===== config.mk =====
export PLATFORM = asap7
export DESIGN_NAME = instr_fetch
export DESIGN_NICKNAME = d
export VERILOG_FILES = /design/src/rtl/cpu_pkg.sv /design/src/rtl/instr_fetch.sv
export SDC_FILE = /design/constraint.sdc
export NUM_CORES = 1
export LEC_CHECK = 0
export BUFFER_PORTS_ARGS = -buffer_cell BUFx2_ASAP7_75t_R
export CAP_MARGIN = 10
export CORE_ASPECT_RATIO = 2
export CORE_MARGIN = 1
export CORE_UTILIZATION = 50
export CORNER = TC
export DETAILED_ROUTE_END_ITERATION = 10
export MAX_ROUTING_LAYER = M5
export PLACE_DENSITY = 0.76
export SYNTH_ARGS = -nofsm -noshare
export SYNTH_HDL_FRONTEND = slang
export SYNTH_SLANG_ARGS = --single-unit

===== constraint.sdc =====
# times in ps, capacitances in fF
create_clock -name clk -period 270 [get_ports clk]
set_clock_uncertainty 5 [all_clocks]
set_input_delay 67.5 -clock clk [delete_from_list [all_inputs] [get_ports clk]]
set_output_delay 67.5 -clock clk [all_outputs]
set_load 10 [all_outputs]

===== src/rtl/cpu_pkg.sv =====
// -----------------------------------------------------------------------------
// cpu_pkg
// Shared definitions for the 16-bit CPU pipeline.
//   - Opcode constants used by fetch and execute.
//   - IMM_MARKER: value of the z field that marks a two-word MOV.
//   - fetch_state_t: state encoding of the instruction fetch FSM.
// -----------------------------------------------------------------------------
package cpu_pkg;

   localparam logic [3:0] OP_MOV  = 4'h0;
   localparam logic [3:0] OP_ADD  = 4'h1;
   localparam logic [3:0] OP_SUB  = 4'h2;
   localparam logic [3:0] OP_MUL  = 4'h3;
   localparam logic [3:0] OP_IN   = 4'h7;
   localparam logic [3:0] OP_OUT  = 4'h8;
   localparam logic [3:0] OP_STOP = 4'hF;

   // A MOV whose z field holds this value carries a second (immediate) word.
   localparam logic [3:0] IMM_MARKER = 4'h8;

   typedef enum logic [2:0] {
      ISSUE,
      CAP1,
      CAP2,
      VALID,
      HALT
   } fetch_state_t;

endpackage : cpu_pkg


===== src/rtl/instr_fetch.sv =====
// -----------------------------------------------------------------------------
// instr_fetch
// Fetch stage of the 16-bit CPU. Addresses a synchronous-read program memory
// (one cycle read latency), captures the instruction word and an optional
// immediate word, splits the instruction into fields and offers it to the
// execute stage over a valid/ready handshake. Supports PC redirect from
// execute and freezes after a STOP instruction is accepted.
//
// Optional build macro:
//   INSTR_FETCH_CNT_EN - adds output instr_count[15:0], a saturating count of
//                        accepted instructions.
//
// Ports:
//   clk          rising-edge clock
//   rst_n        synchronous active-low reset
//   mem_addr     program memory address (registered)
//   mem_we       program memory write enable, always 0
//   mem_rdata    program memory read data, valid one cycle after mem_addr
//   pc_load      redirect request from execute
//   pc_new       redirect target address
//   ir_valid     decoded instruction available
//   ir_ready     execute accepts the instruction
//   ir_opcode    instr[15:12]
//   ir_x         instr[11:8]
//   ir_y         instr[7:4]
//   ir_z         instr[3:0]
//   ir_imm       second word of a two-word instruction, else 0
//   ir_has_imm   instruction was two words
//   ir_pc        address of the first word of the current instruction
//   halted       STOP accepted, fetch frozen until reset
//   instr_count  accepted-instruction counter (INSTR_FETCH_CNT_EN only)
// -----------------------------------------------------------------------------
module instr_fetch
   import cpu_pkg::*;
#(
   parameter int ADDR_WIDTH = 6,
   parameter int DATA_WIDTH = 16,
   parameter int RESET_PC   = 8
) (
   input  logic                  clk,
   input  logic                  rst_n,
   output logic [ADDR_WIDTH-1:0] mem_addr,
   output logic                  mem_we,
   input  logic [DATA_WIDTH-1:0] mem_rdata,
   input  logic                  pc_load,
   input  logic [ADDR_WIDTH-1:0] pc_new,
`ifdef INSTR_FETCH_CNT_EN
   output logic [15:0]           instr_count,
`endif
   output logic                  ir_valid,
   input  logic                  ir_ready,
   output logic [3:0]            ir_opcode,
   output logic [3:0]            ir_x,
   output logic [3:0]            ir_y,
   output logic [3:0]            ir_z,
   output logic [DATA_WIDTH-1:0] ir_imm,
   output logic                  ir_has_imm,
   output logic [ADDR_WIDTH-1:0] ir_pc,
   output logic                  halted
);

   localparam logic [ADDR_WIDTH-1:0] PC_RST = ADDR_WIDTH'(RESET_PC);

   fetch_state_t          state;
   logic [ADDR_WIDTH-1:0] pc;
   logic [ADDR_WIDTH-1:0] pc_inc;
   logic                  accept;
   logic                  two_word;
   logic                  redirect;

   assign mem_we   = 1'b0;
   assign pc_inc   = pc + ADDR_WIDTH'(1);   // wraps modulo 2^ADDR_WIDTH
   assign accept   = ir_valid & ir_ready;
   assign two_word = (mem_rdata[15:12] == OP_MOV) && (mem_rdata[3:0] == IMM_MARKER);

   // Redirect is honoured everywhere except HALT, and loses only to an
   // accepted STOP in the same cycle.
   assign redirect = pc_load && (state != HALT) && !(accept && (ir_opcode == OP_STOP));

   // NOTE: all state below is sequential, so every assignment is non-blocking;
   // a blocking assignment here would let later statements see the new value
   // within the same clock edge and create ordering-dependent behaviour.
   always_ff @(posedge clk) begin
      if (!rst_n) begin
         state      <= ISSUE;
         pc         <= PC_RST;
         mem_addr   <= PC_RST;
         ir_valid   <= 1'b0;
         halted     <= 1'b0;
         ir_opcode  <= '0;
         ir_x       <= '0;
         ir_y       <= '0;
         ir_z       <= '0;
         ir_imm     <= '0;
         ir_has_imm <= 1'b0;
         ir_pc      <= PC_RST;
      end else if (redirect) begin
         // Abort whatever was in flight and restart fetch at the new target.
         state    <= ISSUE;
         pc       <= pc_new;
         mem_addr <= pc_new;
         ir_valid <= 1'b0;
      end else begin
         case (state)
            ISSUE: begin
               // The first word is addressed now; present the following
               // address during CAP1 so a possible immediate word is already
               // on mem_rdata when CAP2 runs.
               mem_addr <= pc_inc;
               state    <= CAP1;
            end

            CAP1: begin
               ir_opcode  <= mem_rdata[15:12];
               ir_x       <= mem_rdata[11:8];
               ir_y       <= mem_rdata[7:4];
               ir_z       <= mem_rdata[3:0];
               ir_imm     <= '0;
               ir_has_imm <= 1'b0;
               ir_pc      <= pc;
               pc         <= pc_inc;
               if (two_word) begin
                  state <= CAP2;
               end else begin
                  state    <= VALID;
                  ir_valid <= 1'b1;
               end
            end

            CAP2: begin
               ir_imm     <= mem_rdata;
               ir_has_imm <= 1'b1;
               pc         <= pc_inc;
               mem_addr   <= pc_inc;
               state      <= VALID;
               ir_valid   <= 1'b1;
            end

            VALID: begin
               if (accept) begin
                  ir_valid <= 1'b0;
                  if (ir_opcode == OP_STOP) begin
                     state  <= HALT;
                     halted <= 1'b1;
                  end else begin
                     state <= ISSUE;
                  end
               end
            end

            HALT: begin
               // Frozen until reset.
            end

            default: begin
               state <= ISSUE;
            end
         endcase
      end
   end

`ifdef INSTR_FETCH_CNT_EN
   always_ff @(posedge clk) begin
      if (!rst_n) begin
         instr_count <= '0;
      end else if (accept && (instr_count != 16'hFFFF)) begin
         instr_count <= instr_count + 16'd1;
      end
   end
`endif

endmodule : instr_fetch


==> results_dict.tcl, run 1 <==
set metrics [dict create \
    ys_warn_count 1 \
    synthCells 292 \
    placed_cell_area_um2 46.1 \
    startpoint_type "flip-flop" \
    clock_path_buffers 2 \
    rows 45 \
    io_pins 74 \
    cts-root-buf "BUFx4" \
    ys_seq_area_share_pct 42.3 \
    cp.required_ps 324 \
    cts_tree "built" \
    grtUsageTotal_pct 11.3 \
    grt_pass1_vias 2878 \
    num-nets-final 395 \
    max_freq_ghz 3.74 \
    switchingPower_mw 0.162 \
    ant_nets 0 \
    grt_setup_unrepaired "true" \
    antennaDiodeCount 0 \
    drtIter0Drc 68 \
    crit_start "ir_opcode[0]" \
    place.gp.congestion 0.572 \
    worstHoldEndpoint "ir_imm[9]" \
    avgSynthCellArea_um2 0.132 \
    pwr-share-clk_pct 29.8 \
    area.growth.synth_to_final_pct 23.9 \
    power_frac_seq_pct 49.3 \
    max_cap_viol_count 0 \
    cts_max_level 2 \
    cts_hold_buf 0 \
    tns_ps 0 \
    grt_max_degree 53 \
    max_slew_margin_pct 79.6 \
    dp_hpwl_um 650 \
    min_from "mem_rdata[9]" \
    r2r_end "ir_pc[5]" \
    synth.distinct_cells 33 \
    via_per_inst 6.49 \
    die_w_um 8.21 \
    crit_type "flip-flop to flip-flop" \
    vdd_ir_drop_max_mv 3.06 \
    io_buffers 72 \
    grt_pass1_wl_um 1310 \
    ys.flop_type "DFFHQNx1" \
    power.density_nw_per_um2 11200 \
    path_clk_slew_ps 32 \
    drc 0 \
    worst_slack_ps 2.87 \
    cts.sinks 56 \
    finish.instance_area_um2 47.8 \
    gr-total-overflow 0 \
    p_leak_nw 43.1 \
    finalCriticalPeriod_ps 267 \
    synthesis.nets 318 \
    status "finished, final reports clean" \
    p_sw_share_pct 30.1 \
    post_drt_wl_per_cell_um 1.79 \
    numCtsBuffers 5 \
    p_int_mw 0.374 \
    finalHoldViolCount 0 \
    core_area_um2 74.8 \
    fin_util_pct 63.9 \
    r2r-start "ir_opcode[0]" \
    pre_cts_ws_ps -5.70 \
    vias 2985 \
    worst-endpoint-arrival_ps 322 \
    die_h_um 14.4 \
    r2r_cells 5 \
    crit_path_max_fanout 11 \
    maxSlewViolCount 0 \
    worstMarginPinSlew_ps 65.2 \
    clk_latency_ps 60 \
    worst_hold_path.num_cells 2 \
    synthArstFlopShare_pct 0 \
    holdWs_ps 18.2 \
    combPwrFrac_pct 21.0 \
    dieArea_um2 118 \
    setup_viol 0 \
    ys_ff_latch 56 \
    dr.pass1.iters 2 \
    synthesis.area_um2 38.6 \
    drive_gt1_share_pct 45.4 \
    fin_crit_sh_pct 98.9 \
    hold_path.class "input port to flip-flop" \
    r2r_setup_slack_ps 3 \
    wl_um 823 \
    initial_core_util_pct 51.6 \
    crit_path_end_kind "flip-flop" \
]
-- sequential cells by signal (all words and copies together) (netlist names) --
name,cells
ir_y,4
ir_valid,1
ir_has_imm,1
state,3
ir_z,4
pc,6
ir_x,4
ir_opcode,4
ir_pc,6
ir_imm,16
mem_addr,6
halted,1
-- critical path: stages, from the launching register on --
cell and delay, ps:
DFFHQNx1 59, OR4x1 44, OA31x2 45, BUFx4f 39, OR3x1 33, OA211x2 35
-- cells by family (layout without fill, tap and decap cells) --
group / Yosys count / after routing / synth area share, %
and+or+nand+nor: 58 / 58 / 14.0
DFF: 56 / 56 / 42.3
other: 1 / 1 / 0.113
AOI/OAI and AO/OA: 90 / 90 / 29.5
buffers and inverters: 82 / 160 / 12.1
xor gates and xnor gates: 5 / 5 / 2.08
-- layout by cell type, fill, tap and decap left out, drive strengths merged, types with 4 or more instances in the layout --
cell type / n
XNOR2: 4
NAND2: 6
BUF: 100
OR3: 19
OA211: 29
AOI21: 5
AND2: 10
AO221: 4
DFFHQN: 56
AO32: 17
AND3: 8
OAI21: 10
OR2: 4
INV: 60
OA21: 10
AOI221: 5
-- area by class of cell --
class / instances / area (µm²)
Tap cell: 90 / 2.62
Multi-Input combinational cell: 153 / 17.7
Inverter: 58 / 2.54
Fill cell: 420 / 27.0
Clock inverter: 2 / 0.190
Tie cell: 1 / 0.0437
Timing Repair Buffer: 94 / 7.39
Clock buffer: 6 / 0.948
Sequential cell: 56 / 16.3
-- routing by layer --
metal  vias to the layer above  wire, µm  share of wire (%)  global-route usage (%)
M6                           0         0                  0                       -
M4                          48        56                6.8                    2.91
M2                        1592       260                 32                    14.7
M7                           -         0                  0                       -
M3                         176       463                 56                    20.6
M5                           0        42                5.1                    3.72
M1                        1169         -                  -                       -
-- through the flow --
step,cells,total power [mW]
6_report,460,0.536
3_3_place_gp,448,0.385
4_1_cts,457,0.535
5_1_grt,460,0.548
2_1_floorplan,292,0.362
3_5_place_dp,448,0.385
-- synthesized netlist by cell type (all sizes together), types with 5 or more instances --
| cell | instances | area, µm² |
|---|---|---|
| DFFHQN | 56 | 16.3 |
| INV | 58 | 2.54 |
| OA21 | 10 | 1.02 |
| AOI21 | 5 | 0.583 |
| BUF | 24 | 2.13 |
| AO32 | 17 | 1.98 |
| NAND2 | 6 | 0.525 |
| OAI21 | 10 | 1.17 |
| AOI221 | 5 | 1.02 |
| OA211 | 29 | 3.38 |
| OR3 | 19 | 1.68 |
| AND2 | 10 | 0.875 |
| AND3 | 8 | 0.700 |
-- how the worst max path moves through the flow --
stage	endpoint	cells after the start
floorplan	ir_imm[10]	6
global placement	ir_opcode[0]	5
detailed placement	ir_pc[0]	5
CTS	ir_imm[6]	4
global route	ir_opcode[1]	5
finish	ir_pc[5]	5
-- power groups by stage --
stage	Combinational, mW	Sequential, mW	Clock, mW
5_1_grt	0.116	0.265	0.167
3_3_place_gp	0.110	0.275	0
6_report	0.112	0.264	0.160
2_1_floorplan	0.0891	0.272	0
4_1_cts	0.111	0.264	0.160
3_5_place_dp	0.110	0.275	0
-- what timing repair did --
item,in CTS,in global routing
setup buffers,1,3
pin swaps,0,0
cloned,0,0
endpoints found under the setup margin,31,32
gates resized for setup,2,4
(Power assumes the default switching activity.)
==> inputs of run 2 (changes only) <==
--- a/config.mk
+++ b/config.mk
@@ -7,13 +7,15 @@
 export LEC_CHECK = 0
 export BUFFER_PORTS_ARGS = -buffer_cell BUFx2_ASAP7_75t_R
 export CAP_MARGIN = 10
+export CELL_PAD_IN_SITES_DETAIL_PLACEMENT = 1
+export CELL_PAD_IN_SITES_GLOBAL_PLACEMENT = 2
 export CORE_ASPECT_RATIO = 2
 export CORE_MARGIN = 1
-export CORE_UTILIZATION = 50
+export CORE_UTILIZATION = 34
 export CORNER = TC
 export DETAILED_ROUTE_END_ITERATION = 10
 export MAX_ROUTING_LAYER = M5
-export PLACE_DENSITY = 0.76
+export PLACE_DENSITY_LB_ADDON = 0.1
 export SYNTH_ARGS = -nofsm -noshare
 export SYNTH_HDL_FRONTEND = slang
 export SYNTH_SLANG_ARGS = --single-unit
==> results_dict.tcl, run 2 (same netlist as run 1, synthesis figures left out) <==
set metrics [dict create \
    path_cells "OR4x1 > OA31x2 > BUFx12f > BUFx12f > OA21x2 > AOI211x1" \
    drtIter0Drc 35 \
    crit_family "compound AO/OA/AOI/OAI gates" \
    status "finished, final reports clean" \
    use_m3_pct 17.9 \
    finalCriticalPeriod_ps 263 \
    largest_register "ir_imm" \
    busiest_layer "M3" \
    layout_common_cells "BUFx2, INVx1, DFFHQNx1" \
    finalHoldViolCount 0 \
    cts.sinks 56 \
    max_freq_ghz 3.80 \
    hold_path.class "input port to flip-flop" \
    antennaDiodeCount 0 \
    cts_max_level 2 \
    instances_no_fill 477 \
    worstHoldEndpoint "ir_imm[7]" \
    cts-root-buf "BUFx4" \
    grtUsageTotal_pct 9.79 \
    worst-endpoint-arrival_ps 304 \
    post_drt_wl_per_cell_um 2.03 \
    die_h_um 17.1 \
    cp.depth 6 \
    grt_pass1_vias 3035 \
    io_pins 74 \
    path_clk_slew_ps 31 \
    area.growth.synth_to_final_pct 24.4 \
    fillers 722 \
    dieArea_um2 163 \
    vias 2927 \
    rows 55 \
    dp_hpwl_um 755 \
    vdd_ir_drop_max_mv 2.35 \
    cp_common_cell "BUFx12f" \
    worst_hold_path.num_cells 2 \
    cp.required_ps 311 \
    numCtsBuffers 5 \
    place.gp.congestion 0.580 \
    r2r-start "ir_opcode[2]" \
    setup_viol 0 \
    power.density_nw_per_um2 10300 \
    drc 0 \
    p_leak_nw 42.4 \
    tns_ps 0 \
    crit_path_top_delay_cell "DFFHQNx1" \
    gr-total-overflow 0 \
    max_slew_margin_pct 68.6 \
    io_buffers 72 \
    use_m4_pct 2.43 \
    crit_path_end_kind "flip-flop" \
    crit_path_max_fanout 21 \
    grt_setup_unrepaired "true" \
    crit_start "ir_opcode[2]" \
    fin_crit_sh_pct 97.5 \
    max_cap_viol_count 0 \
    final_common_cell "BUFx2" \
    clock_path_buffers 2 \
    r2r_end "ir_pc[1]" \
    critical_path.max_stage_delay_ps 58 \
    clk_latency_ps 60 \
    holdWs_ps 18.7 \
    m2_usage_pct 12.7 \
    min_from "mem_rdata[7]" \
    via_per_inst 6.14 \
    maxSlewViolCount 0 \
    path_buf_inv 2 \
    ant_nets 0 \
    startpoint_type "flip-flop" \
    cts_tree "built" \
    seq_area_um2 16.3 \
    p_total_mw 0.497 \
    r2r_setup_slack_ps 7 \
    wl_um 966 \
    die_w_um 9.54 \
    grt_pass1_wl_um 1500 \
    largest_reg_flops 16 \
    dr.pass1.iters 4 \
    grt_max_degree 53 \
    dp.cells 469 \
    core_area_um2 111 \
    initial_core_util_pct 34.6 \
    crit_type "flip-flop to flip-flop" \
    multi_input_area_um2 17.7 \
    num-nets-final 393 \
    drive_gt1_share_pct 44.7 \
    worstMarginPinSlew_ps 100 \
    r2r_cells 6 \
]
==> run 2: changes by cell type in the layout (fill, tap and decap cells not counted) <==
cell     change
BUFx12f      +2
BUFx24       -1
BUFx3        -3
BUFx4f       -1
INVx3        +1
INVx6        -1
NOR2x1       +1
NOR2x2       -1
==> run 2: what timing repair did <==
item                                    CTS  global route
cloned                                    0             0
pin swaps                                 0             1
setup buffers                             1             0
endpoints found under the setup margin    1            23
hold buffers                              0             0
gates resized for setup                   1             5
==> run 2: how the worst max path moves through the flow <==
stage / to / slack, ps
finish: ir_pc[1] / 7
global route: ir_imm[11] / -2
CTS: mem_addr[4] / 0.6
detailed placement: mem_addr[4] / 2
global placement: mem_addr[5] / 5
floorplan: ir_imm[10] / 18
==> run 2: final cells by class <==
type	count	share of cell area [%]
Tap cell	110	6.68
Inverter	58	5.28
Clock inverter	2	0.304
Tie cell	1	0.0911
Sequential cell	56	34.0
Timing Repair Buffer	92	15.7
Multi-Input combinational cell	153	36.8
Clock buffer	5	1.06
==> run 2: metrics by stage <==
step | instance area [µm²] | util, % | setup slack (ps)
finish | 48.0 | 43.1 | 6.73
floorplan | 38.6 | - | 18.2
detailed placement | 46.9 | 42.1 | 1.54
global placement | 46.9 | 42.1 | 4.76
CTS | 47.6 | 42.7 | 0.634
global route | 48.0 | 43.1 | -2.11
==> run 2: routing by layer <==
metal	share of wire, %	vias to the layer above	wire, µm
M1	-	1164	-
M2	33	1588	320
M3	56	131	544
M4	6.0	44	58
M5	4.3	0	42
M6	0	0	0
M7	0	-	0
==> run 2: worst register-to-register path: cells and delay by family, from the launching register on <==
kind | cells | stage delay, ps
DFF | 1 | 58
AOI/OAI and AO/OA | 3 | 79
and+or+nand+nor | 1 | 46
buffers and inverters | 2 | 62
==> run 2: power by group <==
group	switching (mW)	leakage (nW)	total (mW)	internal (mW)
Sequential	0.00672	12.5	0.264	0.257
Clock	0.0800	0.750	0.117	0.0372
Combinational	0.0715	29.1	0.116	0.0443
Total	0.158	42.4	0.497	0.338
